The PDK used here is IHP SG13G2 with a modified .lib file: the timing, capacitance and power values were changed, while the .lef, .gds and wire RC files are unchanged. All results below are for the modified .lib, and differ from what the original PDK gives.

### config.mk
export PLATFORM = ihp-sg13g2
export DESIGN_NAME = serial_addsub_ctrl
export DESIGN_NICKNAME = d
export VERILOG_FILES = /design/src/rtl/serial_addsub_ctrl.sv
export SDC_FILE = /design/constraint.sdc
export NUM_CORES = 1
export LEC_CHECK = 0
export BUFFER_PORTS_ARGS = -buffer_cell sg13g2_buf_2
export CAP_MARGIN = 20
export CORE_AREA = 25 25 93 96
export DETAILED_ROUTE_END_ITERATION = 12
export DIE_AREA = 0 0 118 121
export LIB_FILES = /design/modified/sg13g2_stdcell_typ_1p20V_25C.lib
export PLACE_DENSITY = 0.86
export SYNTH_ARGS = -nofsm -noshare
export SYNTH_HDL_FRONTEND = slang
export SYNTH_SLANG_ARGS = --single-unit
### constraint.sdc
create_clock -name clk -period 2.05 [get_ports clk]
set_clock_uncertainty 0.1 [all_clocks]
set_input_delay 0 -clock clk [delete_from_list [all_inputs] [get_ports clk]]
set_output_delay 0 -clock clk [all_outputs]
set_load 0.005 [all_outputs]
### src/rtl/serial_addsub_ctrl.sv
// Bit-serial add/subtract sequencer built around one shared 1-bit full adder.
// The adder runs an add/sub pass, then a negate pass when the result is negative.
module serial_addsub_fa (
    input  logic i_x,
    input  logic i_y,
    input  logic i_c,
    output logic o_s,
    output logic o_c
);
    assign o_s = i_x ^ i_y ^ i_c;
    assign o_c = (i_x & i_y) | (i_c & (i_x ^ i_y));
endmodule

module serial_addsub_ctrl #(
    parameter int WIDTH = 4
) (
    input  logic             clk,
    input  logic             reset,
    input  logic             start,
    input  logic             op_sub,
    input  logic [WIDTH-1:0] a,
    input  logic [WIDTH-1:0] b,
    output logic             busy,
    output logic             done,
    output logic [WIDTH-1:0] result,
    output logic             negative,
    output logic             overflow,
    output logic [WIDTH-1:0] magnitude
);
    localparam int IW = (WIDTH > 2) ? $clog2(WIDTH) : 1;

    typedef enum logic [1:0] {
        S_IDLE,
        S_ADD,
        S_NEG,
        S_DONE
    } state_t;

    state_t           r_state;
    logic [WIDTH-1:0] r_a;
    logic [WIDTH-1:0] r_b;
    logic             r_c;
    logic [IW-1:0]    r_idx;
    logic [WIDTH-1:0] r_sh;
    logic             r_busy;
    logic             r_done;
    logic [WIDTH-1:0] r_result;
    logic             r_neg;
    logic             r_ovf;
    logic [WIDTH-1:0] r_mag;

    logic             w_neg_pass;
    logic             w_last;
    logic             w_x;
    logic             w_y;
    logic             w_s;
    logic             w_co;
    logic [WIDTH-1:0] w_shift;

    // NEG pass reuses the adder as ~result + carry-in of 1
    assign w_neg_pass = (r_state == S_NEG);
    assign w_last     = (r_idx == IW'(WIDTH - 1));
    assign w_x        = w_neg_pass ? ~r_result[r_idx] : r_a[r_idx];
    assign w_y        = w_neg_pass ? 1'b0 : r_b[r_idx];
    assign w_shift    = {w_s, r_sh[WIDTH-1:1]};

    serial_addsub_fa u_fa (
        .i_x(w_x),
        .i_y(w_y),
        .i_c(r_c),
        .o_s(w_s),
        .o_c(w_co)
    );

    always_ff @(posedge clk or posedge reset) begin
        if (reset) begin
            r_state  <= S_IDLE;
            r_a      <= '0;
            r_b      <= '0;
            r_c      <= 1'b0;
            r_idx    <= '0;
            r_sh     <= '0;
            r_busy   <= 1'b0;
            r_done   <= 1'b0;
            r_result <= '0;
            r_neg    <= 1'b0;
            r_ovf    <= 1'b0;
            r_mag    <= '0;
        end else begin
            case (r_state)
                S_IDLE: begin
                    r_done <= 1'b0;
                    if (start) begin
                        r_a     <= a;
                        r_b     <= b ^ {WIDTH{op_sub}};
                        r_c     <= op_sub;
                        r_idx   <= '0;
                        r_busy  <= 1'b1;
                        r_state <= S_ADD;
                    end
                end
                S_ADD: begin
                    r_c   <= w_co;
                    r_sh  <= w_shift;
                    r_idx <= r_idx + IW'(1);
                    if (w_last) begin
                        r_result <= w_shift;
                        r_neg    <= w_s;
                        r_ovf    <= r_c ^ w_co;
                        r_idx    <= '0;
                        if (w_s) begin
                            r_c     <= 1'b1;
                            r_state <= S_NEG;
                        end else begin
                            r_mag   <= w_shift;
                            r_busy  <= 1'b0;
                            r_done  <= 1'b1;
                            r_state <= S_DONE;
                        end
                    end
                end
                S_NEG: begin
                    r_c   <= w_co;
                    r_sh  <= w_shift;
                    r_idx <= r_idx + IW'(1);
                    if (w_last) begin
                        r_mag   <= w_shift;
                        r_idx   <= '0;
                        r_busy  <= 1'b0;
                        r_done  <= 1'b1;
                        r_state <= S_DONE;
                    end
                end
                S_DONE: begin
                    r_done  <= 1'b0;
                    r_state <= S_IDLE;
                end
                default: begin
                    r_state <= S_IDLE;
                end
            endcase
        end
    end

    assign busy      = r_busy;
    assign done      = r_done;
    assign result    = r_result;
    assign negative  = r_neg;
    assign overflow  = r_ovf;
    assign magnitude = r_mag;
endmodule

### ihp-sg13g2_excerpts/config.mk
# From ihp-sg13g2/config.mk (excerpt)
# A value set with ?= is a default, which the design's own settings replace.
export DONT_USE_CELLS += \
sg13g2_lgcp_1 \
sg13g2_sighold \
sg13g2_slgcp_1 \
sg13g2_dfrbp_2
export MIN_ROUTING_LAYER    ?= Metal2
export MAX_ROUTING_LAYER    ?= Metal5
### ihp-sg13g2_excerpts/tech.lef
# From ihp-sg13g2/lef/sg13g2_tech.lef (excerpt)
LAYER Metal1
  TYPE ROUTING ;
  DIRECTION HORIZONTAL ;
  PITCH 0.42 ;
  WIDTH 0.16 ;
END Metal1
LAYER Metal2
  TYPE ROUTING ;
  DIRECTION VERTICAL ;
  PITCH 0.48 ;
  WIDTH 0.20 ;
END Metal2
LAYER Metal3
  TYPE ROUTING ;
  DIRECTION HORIZONTAL ;
  PITCH 0.42 ;
  WIDTH 0.20 ;
END Metal3
LAYER Metal4
  TYPE ROUTING ;
  DIRECTION VERTICAL ;
  PITCH 0.48 ;
  WIDTH 0.20 ;
END Metal4
LAYER Metal5
  TYPE ROUTING ;
  DIRECTION HORIZONTAL ;
  PITCH 0.42 ;
  WIDTH 0.20 ;
END Metal5
# From ihp-sg13g2/lef/sg13g2_stdcell.lef (excerpt)
SITE CoreSite
  CLASS CORE ;
  SIZE 0.48 BY 3.78 ;
END CoreSite
### ihp-sg13g2_excerpts/setRC.tcl
# From ihp-sg13g2/setRC.tcl (excerpt)
# Resistance in kohm and capacitance in pF, per um of wire. Final timing uses extracted values instead.
set_layer_rc -layer Metal2 -resistance 2.53519E-03 -capacitance 1.69121E-04
set_layer_rc -layer Metal3 -resistance 1.54329E-03 -capacitance 1.82832E-04
set_layer_rc -layer Metal4 -resistance 6.31424E-04 -capacitance 1.66454E-04
set_layer_rc -layer Metal5 -resistance 6.84051E-04 -capacitance 8.57431E-05
set_wire_rc -signal -resistance 2.07259E-03 -capacitance 1.73072E-04
set_wire_rc -clock -resistance 2.48603E-03 -capacitance 1.44812E-04
### ihp-sg13g2_excerpts/modified/cells.lib
/* modified .lib (not the original values) */
/* An excerpt, not the whole library; the values are the modified ones that the flow read. It holds,
   for a selection of cell families, the type with the most instances after synthesis (run 1). It
   also covers part of the worst setup path after layout (run 1). Some of that path's arcs have
   their delay table, with only the index points near the path's slews and loads. Of an arc's
   conditions, only those that set its delay on the path are kept. Further tables are examples, with
   their first few index points only. Everything else is left out. */
/* /design/modified/sg13g2_stdcell_typ_1p20V_25C.lib (modified) */
library (sg13g2_stdcell_typ_1p20V_25C) {
  delay_model : table_lookup;
  capacitive_load_unit (1,pf);
  leakage_power_unit : "1pW";
  time_unit : "1ns";
  voltage_unit : "1V";
  input_threshold_pct_fall : 50;
  input_threshold_pct_rise : 50;
  nom_voltage : 1.2;
  output_threshold_pct_fall : 50;
  output_threshold_pct_rise : 50;
  slew_lower_threshold_pct_fall : 20;
  slew_lower_threshold_pct_rise : 20;
  slew_upper_threshold_pct_fall : 80;
  slew_upper_threshold_pct_rise : 80;
  power_lut_template (POWER_7x7ds1) {
    variable_1 : input_transition_time;
    variable_2 : total_output_net_capacitance;
  }
  lu_table_template (TIMING_DELAY_7x7ds1) {
    variable_1 : input_net_transition;
    variable_2 : total_output_net_capacitance;
  }
  power_lut_template (passive_POWER_7x1ds1) {
    variable_1 : input_transition_time;
  }
  cell (sg13g2_a21oi_1) {
    area : 9.072;
    cell_leakage_power : 145.386;
    pin (Y) {
      direction : "output";
      function : "!((A1*A2)+B1)";
      max_capacitance : 0.3;
    }
    pin (A1) {
      direction : "input";
      capacitance : 0.00349615;
      rise_capacitance : 0.00346367;
      fall_capacitance : 0.00352863;
    }
    pin (A2) {
      direction : "input";
      capacitance : 0.00353741;
      rise_capacitance : 0.00359115;
      fall_capacitance : 0.00348367;
    }
    pin (B1) {
      direction : "input";
      capacitance : 0.00333882;
      rise_capacitance : 0.00342061;
      fall_capacitance : 0.00325704;
    }
  }
  cell (sg13g2_a21oi_2) {
    area : 14.5152;
    pin (Y) {
      direction : "output";
      function : "!((A1*A2)+B1)";
      max_capacitance : 0.6;
      timing () {
        related_pin : "A2";
        timing_sense : negative_unate;
        timing_type : combinational;
        cell_fall (TIMING_DELAY_7x7ds1) {
          index_1 ("0.174, 0.3294, 0.6408");
          index_2 ("0.001, 0.0468, 0.078");
          values ( \
            "0.103098, 0.24702, 0.327136", \
            "0.132435, 0.310435, 0.399845", \
            "0.171489, 0.409489, 0.51885" \
          );
        }
      }
    }
    pin (A1) {
      direction : "input";
      capacitance : 0.00674313;
      rise_capacitance : 0.00667941;
      fall_capacitance : 0.00680683;
    }
    pin (A2) {
      direction : "input";
      capacitance : 0.00705312;
      rise_capacitance : 0.00715878;
      fall_capacitance : 0.00694747;
    }
    pin (B1) {
      direction : "input";
      capacitance : 0.00654253;
      rise_capacitance : 0.00670671;
      fall_capacitance : 0.00637833;
    }
  }
  cell (sg13g2_and2_1) {
    area : 9.072;
    cell_leakage_power : 136.234;
    pin (X) {
      direction : "output";
      function : "(A*B)";
      max_capacitance : 0.3;
      timing () {
        related_pin : "A";
        timing_sense : positive_unate;
        timing_type : combinational;
        cell_rise (TIMING_DELAY_7x7ds1) {
          index_1 ("0.0186, 0.0966, 0.174");
          index_2 ("0.001, 0.0234, 0.039");
          values ( \
            "0.0861867, 0.175607, 0.232421", \
            "0.128033, 0.218719, 0.275434", \
            "0.155494, 0.247254, 0.304262" \
          );
        }
      }
    }
    pin (A) {
      direction : "input";
      capacitance : 0.00231373;
      rise_capacitance : 0.00231538;
      fall_capacitance : 0.00231207;
    }
    pin (B) {
      direction : "input";
      capacitance : 0.00230787;
      rise_capacitance : 0.00235644;
      fall_capacitance : 0.00225929;
    }
  }
  cell (sg13g2_buf_8) {
    area : 23.5872;
    cell_leakage_power : 1004.4;
    pin (X) {
      direction : "output";
      function : "A";
      max_capacitance : 2.4;
      timing () {
        related_pin : "A";
        timing_sense : positive_unate;
        timing_type : combinational;
        cell_rise (TIMING_DELAY_7x7ds1) {
          index_1 ("0.0186, 0.0966");
          index_2 ("0.001, 0.1872");
          values ( \
            "0.0687206, 0.158315", \
            "0.115225, 0.206265" \
          );
        }
      }
    }
    pin (A) {
      direction : "input";
      capacitance : 0.00985065;
      rise_capacitance : 0.0100152;
      fall_capacitance : 0.00968613;
    }
  }
  cell (sg13g2_dfrbpq_1) {
    area : 48.9888;
    cell_leakage_power : 893.403;
    pin (Q) {
      direction : "output";
      function : "IQ";
      max_capacitance : 0.3;
      timing () {
        related_pin : "CLK";
        timing_sense : non_unate;
        timing_type : rising_edge;
        cell_rise (TIMING_DELAY_7x7ds1) {
          index_1 ("0.0186, 0.0966, 0.174");
          index_2 ("0.0234, 0.039, 0.0648, 0.108");
          values ( \
            "0.257005, 0.307252, 0.390621, 0.529289", \
            "0.301254, 0.351635, 0.434589, 0.57335", \
            "0.33089, 0.381258, 0.4642, 0.602917" \
          );
        }
      }
    }
    pin (CLK) {
      direction : "input";
      capacitance : 0.00279738;
      rise_capacitance : 0.00299904;
      fall_capacitance : 0.0025621;
      internal_power () {
        rise_power (passive_POWER_7x1ds1) {
          index_1 ("0.0186, 0.0966, 0.174");
          values ( \
            "0.00695948, 0.00671611, 0.00673275" \
          );
        }
      }
    }
    pin (D) {
      direction : "input";
      capacitance : 0.00143382;
      rise_capacitance : 0.00142363;
      fall_capacitance : 0.00144402;
    }
    pin (RESET_B) {
      direction : "input";
      capacitance : 0.00513753;
      rise_capacitance : 0.00514756;
      fall_capacitance : 0.00512916;
    }
    ff (IQ,IQN) {
      clear : "RESET_B'";
      clocked_on : "CLK";
      next_state : "D";
    }
  }
  cell (sg13g2_inv_1) {
    area : 5.4432;
    cell_leakage_power : 100.805;
    pin (Y) {
      direction : "output";
      function : "!(A)";
      max_capacitance : 0.3;
      timing () {
        related_pin : "A";
        timing_sense : negative_unate;
        timing_type : combinational;
        cell_rise (TIMING_DELAY_7x7ds1) {
          index_1 ("0.0186, 0.0966");
          index_2 ("0.001, 0.0234, 0.039");
          values ( \
            "0.0273511, 0.112913, 0.170422", \
            "0.0529784, 0.169414, 0.229215" \
          );
        }
      }
    }
    pin (A) {
      direction : "input";
      capacitance : 0.00246601;
      rise_capacitance : 0.00251051;
      fall_capacitance : 0.00242151;
    }
  }
  cell (sg13g2_mux2_1) {
    area : 18.144;
    cell_leakage_power : 433.557;
    pin (X) {
      direction : "output";
      function : "(!S*A0)+(S*A1)";
      max_capacitance : 0.3;
      timing () {
        related_pin : "S";
        timing_sense : negative_unate;
        timing_type : combinational;
        when : "(A0 * !A1)";
        cell_rise (TIMING_DELAY_7x7ds1) {
          index_1 ("0.0966, 0.174, 0.3294");
          index_2 ("0.001, 0.0234");
          values ( \
            "0.144397, 0.211663", \
            "0.164486, 0.231726", \
            "0.192999, 0.260301" \
          );
        }
      }
      internal_power () {
        related_pin : "S";
        rise_power (POWER_7x7ds1) {
          index_1 ("0.0186, 0.0966, 0.174");
          index_2 ("0.001, 0.0234");
          values ( \
            "0.0061722, 0.00643101", \
            "0.00611009, 0.00635578", \
            "0.00608888, 0.00628642" \
          );
        }
      }
    }
    pin (A0) {
      direction : "input";
      capacitance : 0.00311422;
      rise_capacitance : 0.00316177;
      fall_capacitance : 0.00306665;
    }
    pin (A1) {
      direction : "input";
      capacitance : 0.00323076;
      rise_capacitance : 0.00327813;
      fall_capacitance : 0.0031834;
    }
    pin (S) {
      direction : "input";
      capacitance : 0.00565635;
      rise_capacitance : 0.00570818;
      fall_capacitance : 0.00560451;
    }
  }
  cell (sg13g2_mux4_1) {
    area : 38.1024;
    pin (X) {
      direction : "output";
      function : "(A0*(!S0*!S1))+(A1*(S0*!S1))+(A2*(!S0*S1))+(A3*(S0*S1))";
      max_capacitance : 0.3;
      timing () {
        related_pin : "S0";
        timing_sense : negative_unate;
        timing_type : combinational;
        when : "(A2 * !A3 * S1)";
        cell_fall (TIMING_DELAY_7x7ds1) {
          index_1 ("0.174, 0.3294");
          index_2 ("0.001, 0.0234, 0.039");
          values ( \
            "0.251894, 0.330188, 0.368887", \
            "0.287943, 0.366051, 0.404593" \
          );
        }
      }
    }
    pin (A0) {
      direction : "input";
      capacitance : 0.00311629;
      rise_capacitance : 0.00316499;
      fall_capacitance : 0.00306759;
    }
    pin (A1) {
      direction : "input";
      capacitance : 0.00309091;
      rise_capacitance : 0.00313662;
      fall_capacitance : 0.00304521;
    }
    pin (A2) {
      direction : "input";
      capacitance : 0.00311478;
      rise_capacitance : 0.00316154;
      fall_capacitance : 0.00306802;
    }
    pin (A3) {
      direction : "input";
      capacitance : 0.00318395;
      rise_capacitance : 0.0032294;
      fall_capacitance : 0.00313849;
    }
    pin (S0) {
      direction : "input";
      capacitance : 0.00923863;
      rise_capacitance : 0.0110103;
      fall_capacitance : 0.00746693;
    }
    pin (S1) {
      direction : "input";
      capacitance : 0.00562022;
      rise_capacitance : 0.0056821;
      fall_capacitance : 0.00555834;
    }
  }
  cell (sg13g2_nand2_1) {
    area : 7.2576;
    cell_leakage_power : 116.181;
    pin (Y) {
      direction : "output";
      function : "!(A*B)";
      max_capacitance : 0.3;
      timing () {
        related_pin : "A";
        timing_sense : negative_unate;
        timing_type : combinational;
        cell_rise (TIMING_DELAY_7x7ds1) {
          index_1 ("0.0186, 0.0966");
          index_2 ("0.001, 0.0234, 0.039");
          values ( \
            "0.0209006, 0.0799115, 0.119688", \
            "0.0402092, 0.119152, 0.160348" \
          );
        }
      }
    }
    pin (A) {
      direction : "input";
      capacitance : 0.00331882;
      rise_capacitance : 0.00336679;
      fall_capacitance : 0.00327085;
    }
    pin (B) {
      direction : "input";
      capacitance : 0.00342484;
      rise_capacitance : 0.00356043;
      fall_capacitance : 0.00328923;
    }
  }
  cell (sg13g2_nor2_1) {
    area : 7.2576;
    cell_leakage_power : 85.4112;
    pin (Y) {
      direction : "output";
      function : "!(A+B)";
      max_capacitance : 0.3;
      timing () {
        related_pin : "A";
        timing_sense : negative_unate;
        timing_type : combinational;
        cell_rise (TIMING_DELAY_7x7ds1) {
          index_1 ("0.0186, 0.0966, 0.174");
          index_2 ("0.001, 0.0234, 0.039");
          values ( \
            "0.04027, 0.166, 0.252188", \
            "0.0629862, 0.195878, 0.282356", \
            "0.0753293, 0.221948, 0.309529" \
          );
        }
      }
    }
    pin (A) {
      direction : "input";
      capacitance : 0.00282783;
      rise_capacitance : 0.00280133;
      fall_capacitance : 0.00285434;
    }
    pin (B) {
      direction : "input";
      capacitance : 0.00271473;
      rise_capacitance : 0.00278328;
      fall_capacitance : 0.00264617;
    }
  }
  cell (sg13g2_o21ai_1) {
    area : 9.072;
    cell_leakage_power : 119.042;
    pin (Y) {
      direction : "output";
      function : "!((A1+A2)*B1)";
      max_capacitance : 0.3;
      timing () {
        related_pin : "A1";
        timing_sense : negative_unate;
        timing_type : combinational;
        cell_rise (TIMING_DELAY_7x7ds1) {
          index_1 ("0.0186, 0.0966, 0.174");
          index_2 ("0.001, 0.0234");
          values ( \
            "0.100931, 0.337677", \
            "0.143976, 0.386608", \
            "0.171965, 0.428485" \
          );
        }
      }
      internal_power () {
        related_pin : "B1";
        rise_power (POWER_7x7ds1) {
          index_1 ("0.0186, 0.0966, 0.174");
          index_2 ("0.001, 0.0234, 0.039");
          values ( \
            "0.00141543, 0.00184466, 0.00183829", \
            "0.00128725, 0.0016474, 0.00167997", \
            "0.00141118, 0.0015265, 0.00164046" \
          );
        }
      }
    }
    pin (A1) {
      direction : "input";
      capacitance : 0.00438302;
      rise_capacitance : 0.00450343;
      fall_capacitance : 0.0042626;
    }
    pin (A2) {
      direction : "input";
      capacitance : 0.00434278;
      rise_capacitance : 0.0045858;
      fall_capacitance : 0.00409976;
    }
    pin (B1) {
      direction : "input";
      capacitance : 0.00417252;
      rise_capacitance : 0.00428951;
      fall_capacitance : 0.00405553;
    }
  }
  cell (sg13g2_xnor2_1) {
    area : 14.5152;
    cell_leakage_power : 235.668;
    pin (Y) {
      direction : "output";
      function : "!(A^B)";
      max_capacitance : 0.3;
      timing () {
        related_pin : "B";
        timing_sense : non_unate;
        timing_type : combinational;
        cell_rise (TIMING_DELAY_7x7ds1) {
          index_1 ("0.0186, 0.0966");
          index_2 ("0.0234, 0.039, 0.0648");
          values ( \
            "0.2577, 0.386433, 0.598966", \
            "0.309199, 0.438346, 0.651048" \
          );
        }
      }
    }
    pin (A) {
      direction : "input";
      capacitance : 0.00680237;
      rise_capacitance : 0.00684253;
      fall_capacitance : 0.00676221;
    }
    pin (B) {
      direction : "input";
      capacitance : 0.00615686;
      rise_capacitance : 0.00618263;
      fall_capacitance : 0.00613108;
    }
  }
}
The following results are with the modified .lib, not the original.
# Use of the excerpt's cells after synthesis (run 1)
[synth_cells_by_type] lib_cell="dfrbpq_1" n=27 area_um2=1322.7
[synth_cells_by_type] lib_cell="nand2_1" n=16 area_um2=116.1
[synth_cells_by_type] lib_cell="o21ai_1" n=13 area_um2=117.9
[synth_cells_by_type] lib_cell="mux2_1" n=12 area_um2=217.7
[synth_cells_by_type] lib_cell="nor2_1" n=11 area_um2=79.8
[synth_cells_by_type] lib_cell="xnor2_1" n=6 area_um2=87.1
[synth_cells_by_type] lib_cell="a21oi_1" n=5 area_um2=45.4
[synth_cells_by_type] lib_cell="mux4_1" n=4 area_um2=152.4
[synth_cells_by_type] lib_cell="inv_1" n=4 area_um2=21.8
[synth_cells_by_type] lib_cell="buf_8" n=3 area_um2=70.8
[synth_cells_by_type] lib_cell="a21oi_2" n=1 area_um2=14.5
[synth_cells_by_type] lib_cell="and2_1" n=1 area_um2=9.1
[synth_cells_by_type] lib_cell="other types (9)" n=23 area_um2=257.6
[synth_cells_by_type] lib_cell="all cells" n=126 area_um2=2512.9

# Worst setup path after layout (run 1), arc by arc
# Extracted parasitics: loads include the wires, and delays are computed at the effective capacitance, not at the whole load.
[layout_launch] kind="register to register" launch_clk_at_ns=0.2656
[layout_path_arcs] lib_cell="dfrbpq_1" pins="CLK -> Q" edges="rise -> rise" input_wire_delay_ns=0.0000 in_slew_ns=0.0947 fanout=8 load_pF=0.0531 cell_delay_ns=0.3955
[layout_path_arcs] lib_cell="mux4_1" pins="S0 -> X" edges="rise -> fall" input_wire_delay_ns=0.0006 in_slew_ns=0.2540 fanout=1 load_pF=0.0075 cell_delay_ns=0.2932
[layout_path_arcs] lib_cell="xnor2_1" pins="B -> Y" edges="fall -> rise" input_wire_delay_ns=0.0001 in_slew_ns=0.0524 fanout=7 load_pF=0.0385 cell_delay_ns=0.4040
[layout_path_arcs] lib_cell="a21oi_2" pins="A2 -> Y" edges="rise -> fall" input_wire_delay_ns=0.0007 in_slew_ns=0.4798 fanout=3 load_pF=0.0191 cell_delay_ns=0.2330
[layout_path_arcs] lib_cell="mux2_1" pins="S -> X" edges="fall -> rise" input_wire_delay_ns=0.0002 in_slew_ns=0.1495 fanout=1 load_pF=0.0036 cell_delay_ns=0.1659
[layout_capture] arrival_ns=1.7588 required_ns=2.0833 path_slack_ns=0.3245

The following results are with the modified .lib, not the original.
==> metrics.yaml, run 1 <==
status: "completed"
maxCapViolCount: 0
timing.fmax_mhz: 580
irDropWorstVdd_uv: 6730
rsz0062_at_grt: "no"
syn-instance-count: 126
clk_latency_ps: 270
drt-total-wl_mm: 4.34
synth-seq-cells: 27
clockBufferDepth: 2
avgSynthCellArea_um2: 19.9
maxSlewHeadroom_pct: 80.9
cts_resized: 0
r2r_end: "magnitude[0]$_DFFE_PP0P_"
period_minus_slack_ps: 1730
hold_class: "input port to register"
ys_warn_count: 1
start_util_pct: 55.0
metal3_usage_pct: 6.19
netlist.area_leader.share_pct: 52.6
setup_viol: 0
finalCritPeriodShare_pct: 84.2
design_area_um2: 2880
powerDensity_nw_per_um2: 578
cp_data_arrival_time_ps: 1760
drc: 0
drv_fanout: 0
core-area_um2: 4570
p_leak_uw: 0.148
num-fill-cells: 230
dp_hpwl_mm: 3.36
portBuffers: 23
path_clk_slew_ps: 90
dr.first_iter.drc_count: 49
worstSetupPathType: "register to register"
r2r_slack_ps: 320
synth_area_leaders: "dfrbpq_1 53%, mux2_1 8.7%, mux4_1 6.1%"
vias: 1014
clock_sinks: 27
post_drt_via_cell_ratio: 6.15
drv_slew: 0
ys_types: 21
setup_tns_ps: 0
n_tap_cell: 0
use_metal2_pct: 12.3
postRouteAntennaNets: 0
final_hold_viol_count: 0
h-tree-depth: 2
track_usage_pct: 4.42
endpoint_kind: "register"
die_w_um: 118
num-nets-final: 178
instances_no_fill: 165
r2r_start: "r_idx[1]$_DFFE_PP0P_"
placed_area_um2: 2680
die_h_um: 121
floorplan.die_area_um2: 14300
antenna_found_initial: 0
syn_nets: 138
syn_to_final_growth_pct: 14.7
required_ps: 2080
r2r_cells: 4
fp-row-count: 18
path_max_fanout: 8
wl_per_cell_um: 26.3
clockRootBuffer: "buf_2"
worstMarginPinSlew_ps: 480
ys_seq_area_share_pct: 52.6
grt_pass1_vias: 1049
firstDrtPassIters: 4
gp_congestion: 0.511
fin_util_pct: 63.0
grt_start_max_net_pins: 9
io-pin-count: 24
netlist_area_um2: 2510
hold_path_end: "r_b[2]$_DFFE_PP0P_"
grt_use_metal4_pct: 0
hold_start: "op_sub"
grt_pass1_wl_mm: 6.90
tritoncts: "built"
layout_commonest_cell: "buf_2"
top_usage_layer: "Metal2"
grt_overflow: 0
synth_area_leader_cell: "dfrbpq_1"
antennaDiodeCount: 0
cts_buffers: 5
start_kind: "register"
dp.cells: 150
layout_common_cells: "29 x buf_2, 27 x dfrbpq_1, 16 x nand2_1"
worstHoldPathCells: 3
layout-drive-gt1-share_pct: 18.2
where the power goes:
group	internal (uW)	total, uW	switching, uW
Combinational	300	696	396
Clock	32.5	137	105
Sequential	663	834	171
sequential cells by signal (all words and copies together) (netlist names):
register and cells:
busy 1, r_sh 3, r_b 4, r_idx 2
done 1, r_state 2, r_c 1, magnitude 4
r_a 4, overflow 1, result 4
critical path, cell delays in order (launching register included):
cell	delay [ps]
dfrbpq_1	400
mux4_1	290
xnor2_1	400
a21oi_2	230
mux2_1	170
repair_timing:
action	4_1_cts	5_1_grt
setup buffers	0	0
hold endpoints to repair	11	0
hold buffers	9	0
area by class of cell:
cell class,count,area [um2],area share [%]
Sequential cell,27,1320,45.9
Multi-Input combinational cell,89,1080,37.3
Timing Repair Buffer,39,406,14.1
Clock buffer,6,54.4,1.89
Inverter,4,21.8,0.756
cell families (layout without fill, tap and decap cells):
kind of cell,count (synthesis),in the layout,share of synthesized area (%)
flops,27,27,52.6
mux,16,16,14.7
simple gates,36,36,11.0
xor+xnor,11,11,6.35
buf+inv,10,49,4.55
compound gates,26,26,10.7
through the flow:
step                      total power [uW]  hold slack (ps)  worst slack, ps
after floorplan                       1350             34.8              580
final                                 1670             20.9              324
after global placement                1490              116              451
after detailed placement              1540              118              351
after CTS                             1680             16.1              321
after global routing                  1800             12.4              210
Yosys cell counts:
master,count
a22oi_1,2
nor2b_1,2
xor2_1,5
nand3_1,1
mux2_1,12
nor3_1,3
buf_1,3
a221oi_1,3
buf_8,3
nand2_1,16
xnor2_1,6
dfrbpq_1,27
o21ai_1,13
nand2b_1,2
nor2_1,11
a21oi_2,1
mux4_1,4
inv_1,4
and2_1,1
a21oi_1,5
a21o_1,2
worst max path at each step:
stage,start,end,cells past startpoint
6_report,r_idx[1]$_DFFE_PP0P_,magnitude[0]$_DFFE_PP0P_,4
5_1_grt,r_b[3]$_DFFE_PP0P_,magnitude[0]$_DFFE_PP0P_,5
4_1_cts,r_idx[1]$_DFFE_PP0P_,magnitude[0]$_DFFE_PP0P_,4
3_5_place_dp,r_idx[1]$_DFFE_PP0P_,magnitude[0]$_DFFE_PP0P_,4
3_3_place_gp,r_idx[1]$_DFFE_PP0P_,magnitude[1]$_DFFE_PP0P_,4
2_1_floorplan,r_b[3]$_DFFE_PP0P_,magnitude[0]$_DFFE_PP0P_,5
routing by layer:
layer | part of all wire [%] | wire length [um] | vias to the layer above
Metal1 | - | - | 546
Metal2 | 57 | 2490 | 445
Metal3 | 40 | 1750 | 23
Metal4 | 2.3 | 99 | 0
Metal5 | 0 | 0 | -
Note: power is estimated with default switching activity, not from simulation.
==> run 2: changes to the inputs <==
--- a/config.mk
+++ b/config.mk
@@ -5,13 +5,14 @@
 export SDC_FILE = /design/constraint.sdc
 export NUM_CORES = 1
 export LEC_CHECK = 0
+export ABC_AREA = 1
 export BUFFER_PORTS_ARGS = -buffer_cell sg13g2_buf_2
 export CAP_MARGIN = 20
-export CORE_AREA = 25 25 93 96
+export CORE_AREA = 25 25 94 97
 export DETAILED_ROUTE_END_ITERATION = 12
-export DIE_AREA = 0 0 118 121
+export DIE_AREA = 0 0 119 122
 export LIB_FILES = /design/modified/sg13g2_stdcell_typ_1p20V_25C.lib
-export PLACE_DENSITY = 0.86
+export PLACE_DENSITY = 0.83
 export SYNTH_ARGS = -nofsm -noshare
 export SYNTH_HDL_FRONTEND = slang
 export SYNTH_SLANG_ARGS = --single-unit
==> constraint.sdc (replaced) <==
create_clock -name clk -period 1.6 [get_ports clk]
set_clock_uncertainty 0.1 [all_clocks]
set_input_delay 0 -clock clk [delete_from_list [all_inputs] [get_ports clk]]
set_output_delay 0 -clock clk [all_outputs]
set_load 0.005 [all_outputs]
The following results are with the modified .lib, not the original.
==> run 2 against run 1 <==
Net effect:
- sequential power up 20%
- non-clock buffer count up 6
- utilization up 1.9 points
- global-route usage about the same
- area after synthesis down 1.7%
- design area up 4.4%
- critical path type unchanged
==> metrics.yaml, run 2 <==
grt_overflow: 0
worstMarginPinSlew_ps: 280
status: "completed"
setup_viol: 0
finalCritPeriodShare_pct: 88.8
portBuffers: 23
wl_per_cell_um: 20.9
place_ws_ps: 165
path_max_fanout: 7
dp_hpwl_mm: 3.34
post_drt_via_cell_ratio: 5.53
drv_slew: 0
clockRootBuffer: "buf_2"
final_hold_viol_count: 0
ys_seq_area_share_pct: 53.5
crit_cells: 13
cp_slowest_cell: "dfrbpq_2"
postRouteAntennaNets: 0
synth_most_common_cell: "dfrbpq_1"
timing.fmax_mhz: 704
cts_buffers: 5
period_minus_slack_ps: 1420
firstDrtPassIters: 4
clock_sinks: 27
num-nets-final: 219
crit_buf_inv: 2
r2r_start: "r_idx[0]$_DFFE_PP0P_"
vias: 1140
io-pin-count: 24
antenna_found_initial: 0
clk_latency_ps: 270
multiInputGateArea_um2: 1030
crit_chain: "inv_4 -> nor2_1 -> nor3_1 -> nor2_2 -> nor2_2 -> inv_2 -> nand2_2 -> nand2_2 -> nand2_2 -> nand2_2 -> nand2_2 -> nand3_1 -> nand2_1"
worstSetupPathType: "register to register"
r2r_cells: 13
grt_start_max_net_pins: 9
grt_pass1_wl_mm: 6.96
p_leak_uw: 0.147
fp-row-count: 18
maxSlewHeadroom_pct: 88.8
syn_nets: 168
rsz0062_at_grt: "no"
drc: 0
hold_class: "input port to asynchronous set/reset pin"
netlist_area_um2: 2470
floorplan.die_area_um2: 14500
instances_no_fill: 206
die_h_um: 122
synth_area_leaders: "dfrbpq_1 54%, nand2_1 7.3%, nor2_1 6.2%"
cp_data_arrival_time_ps: 1460
required_ps: 1630
tritoncts: "built"
dr.first_iter.drc_count: 78
n_tap_cell: 0
critPathTopFamily: "simple AND/OR/NAND/NOR gates"
dp.cells: 187
gp_congestion: 0.487
track_usage_pct: 4.41
synth_area_leader_cell: "dfrbpq_1"
syn-instance-count: 156
ys_types: 19
layout_commonest_cell: "buf_2"
ys_top_cells_by_count: "27 x dfrbpq_1, 25 x nand2_1, 21 x nor2_1"
antennaDiodeCount: 0
grt_pass1_vias: 1154
maxCapViolCount: 0
drt-total-wl_mm: 4.30
synth-main-ff-cell: "dfrbpq_1"
seq_area_um2: 1330
clockBufferDepth: 2
cpMostUsedCell: "nand2_2"
drv_fanout: 0
path_clk_slew_ps: 100
num-fill-cells: 237
endpoint_kind: "register"
cp-startpoint: "r_idx[0]$_DFFE_PP0P_"
setup_tns_ps: 0
slowest_delay_ps: 300
syn_to_final_growth_pct: 21.7
core-area_um2: 4640
synth-seq-cells: 27
avgSynthCellArea_um2: 15.8
powerDensity_nw_per_um2: 711
setup_ws_ps: 179
layout_common_cells: "29 x buf_2, 25 x nand2_1, 25 x dfrbpq_1"
netlist.area_leader.share_pct: 53.5
irDropWorstVdd_uv: 6110
ys_warn_count: 1
cts_setup_buffers: 0
start_util_pct: 53.3
layout-drive-gt1-share_pct: 24.8
start_kind: "register"
die_w_um: 119
h-tree-depth: 2
## run 2: cell count changes after synthesis, moves of 9 or more
cell | before | now
nand3_1 | 1 | 15
o21ai_1 | 13 | 1
nand2_2 | 0 | 10
nor2_1 | 11 | 21
nand2_1 | 16 | 25
## run 2: final cells by class
class | count | area share, %
multi-input combinational | 112 | 34.4
clock buffer | 6 | 1.81
timing repair buffer | 45 | 16.2
sequential | 27 | 44.1
inverter | 16 | 3.56
## run 2: cell families (layout without fill, tap and decap cells)
group | count (synthesis) | in the layout | synth area share [%]
and+or+nand+nor | 87 | 87 | 29.7
DFF | 27 | 27 | 53.5
buffers and inverters | 17 | 67 | 4.63
AOI/OAI and AO/OA | 16 | 16 | 6.16
muxes | 5 | 5 | 3.67
xor gates and xnor gates | 4 | 4 | 2.35
## run 2: layer usage
metal | track usage [%] | part of all wire [%] | wire (um) | vias to the layer above
Metal1 | - | - | - | 622
Metal2 | 12.3 | 58 | 2510 | 499
Metal3 | 6.17 | 40 | 1720 | 17
Metal4 | 0 | 1.6 | 70 | 2
Metal5 | 0 | 0.023 | 1 | -
## run 2: metrics by stage
| stage | instance area (um2) | hold slack (ps) | total power, uW | util (%) |
|---|---|---|---|---|
| after floorplan | 2470 | 34.8 | 1680 | - |
| after global placement | 2740 | 114 | 1920 | 59.0 |
| after detailed placement | 2740 | 117 | 1960 | 59.0 |
| after CTS | 3000 | 74.5 | 2150 | 64.8 |
| after global routing | 3010 | 73.3 | 2330 | 64.9 |
| final | 3010 | 66.3 | 2140 | 64.9 |
## run 2: path summary, 6_finish.rpt
kind	slack (ps)	to
worst min register to register	230	busy$_DFFE_PP0P_
max in group asynchronous	950	magnitude[3]$_DFFE_PP0P_
worst min-delay path	70	r_idx[0]$_DFFE_PP0P_
worst max register to register	180	magnitude[0]$_DFFE_PP0P_
worst max-delay path	180	magnitude[0]$_DFFE_PP0P_
min in group clk	110	r_c$_DFFE_PP0P_
## run 2: report_power, final
part           internal (uW)  switching, uW
combinational            319            649
clock                   41.6            129
sequential               846            155
## run 2: repair_timing
action	CTS	global route
setup endpoints to repair	0	3
hold buffers	13	0
gates resized for setup	0	2
hold endpoints to repair	10	0
